**src/rtl/i2c_master_wr.sv**
```systemverilog
// Single-byte I2C write engine: START, 7-bit address + W, one data byte, STOP.
// Each bus phase is 4 quarters of CLK_DIV clocks; SCL/SDA drives are registered from next-state.
module i2c_master_wr #(
  parameter int dataWidth = 32,
  parameter int CLK_DIV   = 250
) (
  input  logic                 clk,
  input  logic                 reset,
  input  logic                 startbit,
  input  logic                 resetbit,
  input  logic                 it_enable,
  input  logic [dataWidth-1:0] per_addr,
  input  logic [dataWidth-1:0] per_data,
  input  logic                 sda_i,
  output logic                 scl_o,
  output logic                 sda_oe,
  output logic                 busy,
  output logic                 done,
  output logic                 ack_err,
  output logic                 irq
);

  localparam int CW = $clog2(CLK_DIV);
  localparam logic [CW-1:0] CNT_MAX = CW'(CLK_DIV - 1);

  typedef enum logic [2:0] {IDLE, START, ADDR, AACK, DATA, DACK, STOP} state_e;

  state_e        state_q, state_d;
  logic [CW-1:0] cnt_q, cnt_d;
  logic [1:0]    qtr_q, qtr_d;
  logic [2:0]    bit_q, bit_d;
  logic [7:0]    sh_q, sh_d;
  logic [7:0]    data_q;
  logic          scl_q, scl_d, oe_q, oe_d;
  logic          busy_q, done_q, ack_err_q, irq_q;

  logic accept, phase_end, ack_smp, finish;
  logic unused_hi;

  assign unused_hi = ^{per_addr[dataWidth-1:7], per_data[dataWidth-1:8]};

  assign accept    = (state_q == IDLE) && startbit && !resetbit;
  assign phase_end = (qtr_q == 2'd3) && (cnt_q == CNT_MAX);
  assign ack_smp   = ((state_q == AACK) || (state_q == DACK)) && (qtr_q == 2'd2) && (cnt_q == CNT_MAX);
  assign finish    = (state_q == STOP) && phase_end && !resetbit;

  always_comb begin
    state_d = state_q;
    cnt_d   = cnt_q;
    qtr_d   = qtr_q;
    bit_d   = bit_q;
    sh_d    = sh_q;
    if (state_q != IDLE) begin
      cnt_d = (cnt_q == CNT_MAX) ? '0 : cnt_q + 1'b1;
      if (cnt_q == CNT_MAX) qtr_d = qtr_q + 2'd1;
    end
    if (accept) begin
      state_d = START;
      sh_d    = {per_addr[6:0], 1'b0};
    end else if (phase_end) begin
      case (state_q)
        START: begin
          state_d = ADDR;
          bit_d   = 3'd0;
        end
        ADDR, DATA: begin
          sh_d  = {sh_q[6:0], 1'b0};
          bit_d = bit_q + 3'd1;
          if (bit_q == 3'd7) state_d = (state_q == ADDR) ? AACK : DACK;
        end
        // An address NACK skips the data byte and closes the bus immediately
        AACK: begin
          state_d = ack_err_q ? STOP : DATA;
          sh_d    = data_q;
          bit_d   = 3'd0;
        end
        DACK:    state_d = STOP;
        default: state_d = IDLE;
      endcase
    end
    if (resetbit) begin
      state_d = IDLE;
      cnt_d   = '0;
      qtr_d   = 2'd0;
      bit_d   = 3'd0;
    end
  end

  always_comb begin
    scl_d = 1'b1;
    oe_d  = 1'b0;
    case (state_d)
      START: oe_d = qtr_d[1];
      ADDR, DATA: begin
        scl_d = qtr_d[1];
        oe_d  = ~sh_d[7];
      end
      AACK, DACK: scl_d = qtr_d[1];
      STOP: begin
        scl_d = (qtr_d != 2'd0);
        oe_d  = ~qtr_d[1];
      end
      default: ;
    endcase
  end

  always_ff @(posedge clk) begin
    if (reset) begin
      state_q   <= IDLE;
      cnt_q     <= '0;
      qtr_q     <= 2'd0;
      bit_q     <= 3'd0;
      sh_q      <= 8'd0;
      data_q    <= 8'd0;
      scl_q     <= 1'b1;
      oe_q      <= 1'b0;
      busy_q    <= 1'b0;
      done_q    <= 1'b0;
      ack_err_q <= 1'b0;
      irq_q     <= 1'b0;
    end else begin
      state_q <= state_d;
      cnt_q   <= cnt_d;
      qtr_q   <= qtr_d;
      bit_q   <= bit_d;
      sh_q    <= sh_d;
      if (accept) data_q <= per_data[7:0];
      scl_q   <= scl_d;
      oe_q    <= oe_d;
      busy_q  <= (state_d != IDLE);
      done_q  <= finish;
      if (resetbit || accept)       ack_err_q <= 1'b0;
      else if (ack_smp && sda_i)    ack_err_q <= 1'b1;
      if (resetbit || accept)       irq_q <= 1'b0;
      else if (finish && it_enable) irq_q <= 1'b1;
    end
  end

  assign scl_o   = scl_q;
  assign sda_oe  = oe_q;
  assign busy    = busy_q;
  assign done    = done_q;
  assign ack_err = ack_err_q;
  assign irq     = irq_q;

endmodule

```
**config.mk**
```make
export PLATFORM = ihp-sg13g2
export DESIGN_NAME = i2c_master_wr
export DESIGN_NICKNAME = d
export VERILOG_FILES = /design/src/rtl/i2c_master_wr.sv
export SDC_FILE = /design/constraint.sdc
export NUM_CORES = 1
export LEC_CHECK = 0
export BUFFER_PORTS_ARGS = -buffer_cell sg13g2_buf_2
export CAP_MARGIN = 20
export CORE_MARGIN = 17
export CORE_UTILIZATION = 51
export CTS_CLUSTER_DIAMETER = 150
export CTS_CLUSTER_SIZE = 7
export DETAILED_ROUTE_END_ITERATION = 10
export PLACE_DENSITY = 0.82
export SKIP_LAST_GASP = 1
export SLEW_MARGIN = 0
export SYNTH_ARGS = -nofsm -noshare
export SYNTH_HDL_FRONTEND = slang
export SYNTH_SLANG_ARGS = --single-unit
```
**constraint.sdc**
```tcl
create_clock -name clk -period 1.47 [get_ports clk]
set_input_delay 0 -clock clk [delete_from_list [all_inputs] [get_ports clk]]
set_output_delay 0 -clock clk [all_outputs]
set_load 0.02 [all_outputs]
```
==> results.json, run 1 <==
{
  "syn2layout_area_growth_pct": 28.2,
  "detailedRoute.firstPassIterationCount": 4,
  "yosys-top-cells-count": "dfrbpq_1, nand2_1, a21oi_1",
  "finalHoldWorstSlack_ns": 0.0198,
  "final_hold_viol_count": 0,
  "overall_die_height_um": 119,
  "critPathLaunchType": "flop",
  "finalCriticalPeriod_ns": 1.39,
  "netSwitchingPower_mw": 0.289,
  "grt.total_usage": 0.0679,
  "finalMaxSlewViolations": 0,
  "tritoncts.num_buffers": 9,
  "tapCellCount": 0,
  "grt_antenna_before_repair": 0,
  "routabilityCongestion": 0.498,
  "synth.top_cell.area_share": 0.504,
  "cts-root-to-sink-buffers": 2,
  "post_synth.cell_area_avg_um2": 15.6,
  "worst_r2r_path_depth": 6,
  "num_antenna_cells": 0,
  "grt_start_max_net_pins": 9,
  "timing_worst_setup_path_type": "flop to flop",
  "layout.cell_area.non_filler_um2": 4740,
  "place_hpwl_um": 5130,
  "cell_with_the_largest_stage_delay_on_the_worst_path": "dlygate4sd3_1",
  "placement_rows": 22,
  "yosys.area.top_type": "dfrbpq_1",
  "seq_area_frac_synth": 0.504,
  "path_clk_slew_ns": 0.04,
  "synthesis.area_um2": 3690,
  "area_used_by_sequential_logic_in_the_layout_um2": 1870,
  "critical_path_peak_fanout": 6,
  "design_power_total_mw": 1.99,
  "swShare": 0.145,
  "place_ws_ns": 0.0930,
  "fin_nets": 415,
  "via_count": 1969,
  "clk_root_buffer_cell": "buf_4",
  "synth_top_flop_cell": "dfrbpq_1",
  "critical_path_buf_inv_count": 2,
  "internal_power_mw": 1.70,
  "initial_utilization": 0.526,
  "crit_family": "buffers and inverters",
  "number_of_clock_sinks_seen_by_cts": 38,
  "final-setup-viol-count": 0,
  "power.share.combinational": 0.057,
  "worst_slew_pin_slew_ns": 0.335,
  "drt_drc_violations_left": 0,
  "worst-endpoint-arrival_ns": 1.49,
  "finalClockSkew_ns": 0.00542,
  "synth.yosys.warnings": 1,
  "nFillCells": 349,
  "static-leakage-power_nw": 165,
  "max_cap_violations": 0,
  "setup.worst_path.end_class": "flop",
  "finalWorstSetupSlack_ns": 0.0806,
  "power.ir.vdd_worst_mv": 3.39,
  "crit_chain": "or3_1 -> nor3_2 -> buf_2 -> nand2_1 -> a21oi_1 -> dlygate4sd3_1",
  "peak_clock_frequency_supported_by_timing_mhz": 720,
  "die-area_um2": 14200,
  "critical_path_depth": 6,
  "share_clk_of_total_power": 0.227,
  "p_seq_frac": 0.716,
  "h-tree-depth": 3,
  "detail_route.vias_per_cell": 5.71,
  "worstHoldPathCells": 3,
  "clock_latency_ns": 0.22,
  "place.port_buffers": 26,
  "dpl-instance-area_um2": 4290,
  "synthesized_flop_and_latch_total": 38,
  "number_of_global_route_vias_before_repair": 1918,
  "grt.overflow.total": 0,
  "outcome": "finished, final reports clean",
  "drive_above_1_share": 0.136,
  "tritoncts": "built",
  "fanout_violations": 0,
  "synth_area_leaders": "dfrbpq_1, nand2_1, a21oi_1",
  "postRouteWirelength_um": 6830,
  "wire_per_inst_um": 19.8,
  "fin_crit_sh": 0.945,
  "final_cell_count_no_fill": 345,
  "synthCells": 237,
  "accumulated_negative_setup_slack_ns": 0,
  "library_cell_with_the_highest_instance_count_after_synthesis": "dfrbpq_1",
  "yosys.cell_types.count": 30,
  "route.antenna.remaining_nets": 0,
  "critical_path_required_ns": 1.57,
  "drt_first_iter_violations": 178,
  "pwr_density_cell_nw_per_um2": 420,
  "area_used_by_multi_input_combinational_logic_um2": 1690,
  "core_area_um2": 7030,
  "numPlacedInstances": 313,
  "max_slew_margin": 0.867,
  "chipWidth_um": 119,
  "grt_pass1_wl_um": 10800,
  "final_core_util": 0.674,
  "min_path_type": "primary input to flop",
  "slowest_delay_ns": 0.38,
  "floorplan.io_pins": 76
}
## state kept, by name, summed over array words and instances (netlist names)
register	count
data_q	8
ack_err	1
scl_o	1
bit_q	3
done	1
qtr_q	2
irq	1
cnt_q	8
sda_oe	1
state_q	3
busy	1
sh_q	8
## cells in the final DEF, fill, tap and decap left out, types with 12 or more instances in the layout
cell type | synthesis | routed
a22oi_1 | 16 | 16
dlygate4sd3_1 | 0 | 13
nand2_1 | 35 | 35
buf_1 | 9 | 29
o21ai_1 | 12 | 12
nor2_1 | 19 | 19
a21oi_1 | 22 | 22
inv_1 | 15 | 17
tiehi | 1 | 38
dfrbpq_1 | 38 | 35
buf_2 | 0 | 28
## worst reg2reg max path, stage by stage (launching register included)
cell	delay (ns)
dfrbpq_2	0.22
or3_1	0.20
nor3_2	0.19
buf_2	0.14
nand2_1	0.06
a21oi_1	0.08
dlygate4sd3_1	0.38
## routing by layer
layer | vias up | track usage | wire length (um)
Metal4 | 0 | 0.00405 | 359
Metal5 | - | 0 | 0
Metal2 | 874 | 0.177 | 3760
Metal1 | 1025 | - | -
Metal3 | 70 | 0.101 | 2710
## area by class of cell
cell class / count / area share
Tie cell: 38 / 0.0582
Clock buffer: 9 / 0.0276
Clock inverter: 2 / 0.00230
Inverter: 15 / 0.0172
Multi-Input combinational cell: 173 / 0.358
Timing Repair Buffer: 70 / 0.143
Sequential cell: 38 / 0.394
## power groups by stage
| stage | Clock [mW] | Combinational, mW | Sequential, mW |
|---|---|---|---|
| after floorplan | 0 | 0.0501 | 1.44 |
| after global placement | 0 | 0.0827 | 1.44 |
| after detailed placement | 0 | 0.0844 | 1.44 |
| after CTS | 0.464 | 0.104 | 1.42 |
| after global routing | 0.507 | 0.126 | 1.42 |
| final | 0.452 | 0.114 | 1.42 |
## repair_timing
action	4_1_cts	5_1_grt
setup buffers	0	8
hold buffers	12	1
resized for setup	0	8
endpoints found under the setup margin	0	3
hold endpoints to repair	12	1
## cell families (layout without fill, tap and decap cells)
group | after synthesis | count (layout) | synth area share
AO/OA/AOI/OAI | 55 | 55 | 0.149
XOR/XNOR | 9 | 9 | 0.0354
buffers and inverters | 25 | 96 | 0.0437
flip-flops | 38 | 38 | 0.504
multiplexers | 2 | 2 | 0.00982
other | 1 | 38 | 0.00196
AND/OR/NAND/NOR | 107 | 107 | 0.256
## final timing paths
kind / start / endpoint / slack (ns)
min: per_addr[1] / sh_q[2] / 0.02
min reg2reg: data_q[5] / data_q[5] / 0.30
max reg2reg: state_q[1] / data_q[4] / 0.08
max: state_q[1] / data_q[4] / 0.08
Power figures use the tool's default switching activity.
==> run 2, diff against run 1 <==
--- a/config.mk
+++ b/config.mk
@@ -7,7 +7,7 @@
 export LEC_CHECK = 0
 export BUFFER_PORTS_ARGS = -buffer_cell sg13g2_buf_2
 export CAP_MARGIN = 20
-export CORE_MARGIN = 17
+export CORE_MARGIN = 22
 export CORE_UTILIZATION = 51
 export CTS_CLUSTER_DIAMETER = 150
 export CTS_CLUSTER_SIZE = 7
==> constraint.sdc (replaced) <==
create_clock -name clk -period 1.47 [get_ports clk]
set_input_delay 0.294 -clock clk [delete_from_list [all_inputs] [get_ports clk]]
set_output_delay 0.294 -clock clk [all_outputs]
set_load 0.02 [all_outputs]
==> run 2 against run 1 <==
Die area grew 17%; hold slack gained 0.21 ns; clock skew grew 0.0031 ns; count of clock-buffer cells in the layout is the same; highest routed layer unchanged; flip-flop and latch count is the same; critical endpoint is now sda_oe.
==> results.json, run 2 (synthesis gave the netlist of run 1 again) <==
{
  "outcome": "finished, final reports clean",
  "power.share.combinational": 0.047,
  "reg2reg_to": "sda_oe",
  "via_count": 1865,
  "max_cap_violations": 0,
  "worst_setup_path_startpoint": "state_q[0]",
  "core_area_um2": 7070,
  "routabilityCongestion": 0.492,
  "die-area_um2": 16700,
  "slowest_delay_ns": 0.22,
  "worst_slew_pin_slew_ns": 0.262,
  "whs_endpoint": "sh_q[7]",
  "cell_with_the_largest_stage_delay_on_the_worst_path": "or3_1",
  "num_antenna_cells": 0,
  "internal_power_mw": 1.68,
  "critPathLaunchType": "flop",
  "number_of_global_route_vias_before_repair": 1853,
  "max_slew_margin": 0.895,
  "power.ir.vdd_worst_mv": 3.54,
  "tritoncts": "built",
  "route.layer.metal2.wl_um": 3860,
  "fin_nets": 404,
  "most_frequent_cells_in_the_layout": "dfrbpq_1, tiehi, nand2_1",
  "swShare": 0.150,
  "tapCellCount": 0,
  "place_ws_ns": 0.0753,
  "place.port_buffers": 26,
  "finalCriticalPeriod_ns": 1.37,
  "chipWidth_um": 129,
  "worst-endpoint-arrival_ns": 1.47,
  "largest_registers": "cnt_q (8), data_q (8), sh_q (8)",
  "finalWorstSetupSlack_ns": 0.103,
  "grt_start_max_net_pins": 9,
  "netSwitchingPower_mw": 0.298,
  "drt_first_iter_violations": 97,
  "final_hold_viol_count": 0,
  "hold_path.startpoint": "reset",
  "nFillCells": 388,
  "critical_path_depth": 8,
  "wire_per_inst_um": 21.0,
  "crit_family": "simple AND/OR/NAND/NOR gates",
  "cp_common_cell": "buf_1",
  "detail_route.vias_per_cell": 5.58,
  "route.antenna.remaining_nets": 0,
  "critical_path_peak_fanout": 8,
  "detailedRoute.firstPassIterationCount": 4,
  "pwr_density_cell_nw_per_um2": 437,
  "clk_root_buffer_cell": "buf_4",
  "number_of_clock_sinks_seen_by_cts": 38,
  "initial_utilization": 0.523,
  "finalClockSkew_ns": 0.00856,
  "h-tree-depth": 3,
  "path_clk_slew_ns": 0.04,
  "cts-root-to-sink-buffers": 2,
  "worst_r2r_path_depth": 8,
  "grt_pass1_wl_um": 11200,
  "clock_latency_ns": 0.23,
  "timing.reg2reg.setup_slack_ns": 0.10,
  "timing_worst_setup_path_type": "flop to flop",
  "final-setup-viol-count": 0,
  "grt.overflow.total": 0,
  "timing.rr.start": "state_q[0]",
  "setup.worst_path.end_class": "flop",
  "p_seq_frac": 0.719,
  "floorplan.io_pins": 76,
  "peak_clock_frequency_supported_by_timing_mhz": 732,
  "placement_rows": 22,
  "fanout_violations": 0,
  "drive_above_1_share": 0.132,
  "grt.total_usage": 0.0622,
  "finalMaxSlewViolations": 0,
  "syn2layout_area_growth_pct": 22.7,
  "place_hpwl_um": 5390,
  "wl_metal3_um": 2860,
  "static-leakage-power_nw": 171,
  "fin_crit_sh": 0.930,
  "area_used_by_sequential_logic_in_the_layout_um2": 1860,
  "drt_drc_violations_left": 0,
  "critical_path_buf_inv_count": 3,
  "share_clk_of_total_power": 0.234,
  "worstHoldPathCells": 2,
  "overall_die_height_um": 129,
  "accumulated_negative_setup_slack_ns": 0,
  "metal4_length_um": 300,
  "min_path_type": "primary input to flop",
  "grt_antenna_before_repair": 0,
  "crit_chain": "buf_2 -> or3_1 -> nor3_2 -> buf_1 -> buf_1 -> nand2_1 -> nand4_1 -> o21ai_1",
  "tritoncts.num_buffers": 9,
  "postRouteWirelength_um": 7020,
  "area_used_by_multi_input_combinational_logic_um2": 1690,
  "critical_path_required_ns": 1.57
}
-- run 2: cell type report --
cell class / count / area share
Sequential cell: 38 / 0.411
Multi-Input combinational cell: 173 / 0.372
Timing Repair Buffer: 59 / 0.107
Tie cell: 38 / 0.0608
Clock buffer: 9 / 0.0288
Inverter: 15 / 0.0180
Clock inverter: 2 / 0.00240
-- run 2: per-stage QoR --
step / std cells / hold slack [ns] / instance area [um^2] / utilization / power [mW]
floorplan: 274 / 0.273 / 3960 / - / 1.49
global route: 334 / 0.219 / 4530 / 0.642 / 2.04
detailed placement: 320 / 0.289 / 4340 / 0.614 / 1.53
finish: 334 / 0.232 / 4530 / 0.642 / 1.98
CTS: 331 / 0.226 / 4480 / 0.634 / 1.99
global placement: 320 / 0.283 / 4340 / 0.614 / 1.53
-- run 2: timing repair --
action	CTS	global route
resized for setup	0	5
hold buffers	0	0
setup buffers	0	3
endpoints found under the setup margin	0	8
-- run 2: power groups by stage --
stage / Clock, mW / Combinational, mW / Sequential, mW
after floorplan: 0 / 0.0501 / 1.44
after global placement: 0 / 0.0873 / 1.44
after detailed placement: 0 / 0.0893 / 1.44
after CTS: 0.478 / 0.0900 / 1.42
after global routing: 0.517 / 0.105 / 1.42
final: 0.463 / 0.0936 / 1.42
-- run 2: worst max path at each step --
| stage | endpoint | slack [ns] |
|---|---|---|
| global route | sda_oe | -0.02 |
| finish | sda_oe | 0.10 |
| CTS | bit_q[2] | 0.06 |
| floorplan | sda_oe | 0.13 |
| global placement | sda_oe | 0.11 |
| detailed placement | bit_q[2] | 0.08 |
-- run 2: per-layer routing --
layer | vias up | share of wire | track usage
Metal5 | - | 0 | 0
Metal1 | 1004 | - | -
Metal4 | 0 | 0.043 | 0.00204
Metal2 | 808 | 0.55 | 0.171
Metal3 | 53 | 0.41 | 0.0867
==> run 3, diff against run 2 <==
--- a/config.mk
+++ b/config.mk
@@ -5,13 +5,13 @@
 export SDC_FILE = /design/constraint.sdc
 export NUM_CORES = 1
 export LEC_CHECK = 0
-export BUFFER_PORTS_ARGS = -buffer_cell sg13g2_buf_2
 export CAP_MARGIN = 20
 export CORE_MARGIN = 22
-export CORE_UTILIZATION = 51
+export CORE_UTILIZATION = 62
 export CTS_CLUSTER_DIAMETER = 150
 export CTS_CLUSTER_SIZE = 7
 export DETAILED_ROUTE_END_ITERATION = 10
+export DONT_BUFFER_PORTS = 1
 export PLACE_DENSITY = 0.82
 export SKIP_LAST_GASP = 1
 export SLEW_MARGIN = 0
==> constraint.sdc (replaced) <==
create_clock -name clk -period 1.4 [get_ports clk]
set_input_delay 0.28 -clock clk [delete_from_list [all_inputs] [get_ports clk]]
set_output_delay 0.28 -clock clk [all_outputs]
set_load 0.02 [all_outputs]
==> run 3 against run 2 <==
Utilization is 9.3 points higher; combinational power is 32% lower; non-clock buffer count fell by 29; critical endpoint is now bit_q[2]; largest cell class unchanged.
==> results.json, run 3 (synthesis gave the netlist of run 1 again) <==
{
  "numPlacedInstances": 291,
  "worst_r2r_path_depth": 7,
  "h-tree-depth": 3,
  "grt_start_max_net_pins": 21,
  "finalMaxSlewViolations": 0,
  "drt_drc_violations_left": 0,
  "grt-busiest-layer": "Metal2",
  "critPathLaunchType": "flop",
  "initial_utilization": 0.636,
  "cell_with_the_largest_stage_delay_on_the_worst_path": "dfrbpq_1",
  "timing_worst_setup_path_type": "flop to flop",
  "final-setup-viol-count": 0,
  "grt_pass1_wl_um": 10200,
  "chipWidth_um": 121,
  "largest_registers": "cnt_q (8), data_q (8), sh_q (8)",
  "slowest_delay_ns": 0.21,
  "design_power_total_mw": 2.03,
  "static-leakage-power_nw": 112,
  "overall_die_height_um": 121,
  "drive_above_1_share": 0.0557,
  "grt.overflow.total": 0,
  "max_cap_violations": 0,
  "grt_antenna_before_repair": 0,
  "pwr_density_cell_nw_per_um2": 477,
  "finalCriticalPeriod_ns": 1.29,
  "tapCellCount": 0,
  "global_route.usage.metal4": 0,
  "worst-endpoint-arrival_ns": 1.39,
  "detail_route.vias_per_cell": 5.85,
  "min_path_type": "primary input to flop",
  "detailedRoute.firstPassIterationCount": 4,
  "nFillCells": 274,
  "placement_rows": 20,
  "final_hold_viol_count": 0,
  "max_slew_margin": 0.898,
  "power.ir.vdd_worst_mv": 3.67,
  "via_count": 1783,
  "crit_chain": "nand2b_1 -> buf_1 -> nor4_2 -> nand4_1 -> nand2b_1 -> or3_1 -> a21oi_1",
  "floorplan.io_pins": 76,
  "postRouteWirelength_um": 6440,
  "die-area_um2": 14700,
  "critical_path_required_ns": 1.50,
  "number_of_clock_sinks_seen_by_cts": 38,
  "clk_root_buffer_cell": "buf_4",
  "peak_clock_frequency_supported_by_timing_mhz": 776,
  "cp_common_cell": "nand2b_1",
  "cts-root-to-sink-buffers": 2,
  "fin_crit_sh": 0.921,
  "core_area_um2": 5810,
  "grt.total_usage": 0.0643,
  "syn2layout_area_growth_pct": 15.5,
  "outcome": "finished, final reports clean",
  "finalWorstSetupSlack_ns": 0.111,
  "wire_per_inst_um": 21.1,
  "number_of_global_route_vias_before_repair": 1735,
  "place_ws_ns": 0.0776,
  "place_hpwl_um": 5040,
  "final_core_util": 0.735,
  "fin_nets": 375,
  "finalClockSkew_ns": 0.00289,
  "fanout_violations": 0,
  "grtUsagemetal3": 0.101,
  "num_antenna_cells": 0,
  "routabilityCongestion": 0.503,
  "most_frequent_cells_in_the_layout": "dfrbpq_1, tiehi, nand2_1",
  "worstHoldPathCells": 1,
  "route.antenna.remaining_nets": 0,
  "drt_first_iter_violations": 70,
  "tritoncts.num_buffers": 9,
  "worst_slew_pin_slew_ns": 0.255,
  "place.port_buffers": 0,
  "tritoncts": "built",
  "clock_latency_ns": 0.22,
  "path_clk_slew_ns": 0.04,
  "grt.metal2_usage": 0.164,
  "ctsHoldBuffers": 0,
  "accumulated_negative_setup_slack_ns": 0,
  "final_cell_count_no_fill": 305,
  "critical_path_peak_fanout": 5,
  "setup.worst_path.end_class": "flop"
}
## run 3: cell count changes in the layout (fill, tap and decap cells not counted), sizes merged
cell	change
buf	-29
## run 3: worst max-delay path, delay by kind of cell (launching register included)
family | cells | cell delay [ns]
simple gates | 5 | 0.74
buf+inv | 1 | 0.13
flops | 1 | 0.21
compound gates | 1 | 0.07
## run 3: per-stage QoR
stage                     hold slack (ns)  area [um^2]
after global placement              0.278         4080
final                               0.103         4270
after CTS                           0.103         4220
after global routing               0.0886         4270
after floorplan                     0.273         3960
after detailed placement            0.286         4080
## run 3: cell type report
| type | count | area, um^2 | area share |
|---|---|---|---|
| Inverter | 15 | 81.6 | 0.0191 |
| Timing Repair Buffer | 30 | 223 | 0.0523 |
| Tie cell | 38 | 276 | 0.0647 |
| Clock buffer | 9 | 131 | 0.0306 |
| Sequential cell | 38 | 1860 | 0.436 |
| Clock inverter | 2 | 10.9 | 0.00255 |
| Multi-Input combinational cell | 173 | 1680 | 0.394 |
## run 3: power by group
group / switching, mW / internal [mW]
clock network: 0.234 / 0.239
logic: 0.0430 / 0.0203
registers: 0.00846 / 1.49
## run 3: worst paths after layout
path,start,to,slack [ns]
min,reset,data_q[5],0.10
max reg2reg,cnt_q[6],bit_q[2],0.11
max,cnt_q[6],bit_q[2],0.11
min reg2reg,sh_q[6],sh_q[6],0.29
## run 3: timing repair
action                                  4_1_cts  5_1_grt
setup buffers                                 0        3
hold endpoints to repair                      0        0
endpoints found under the setup margin        0        6
gates resized for setup                       0        5
## run 3: metal layers
metal,wire [um],part of all wire
Metal3,2990,0.47
Metal5,15,0.0023
Metal2,3250,0.50
Metal4,176,0.027
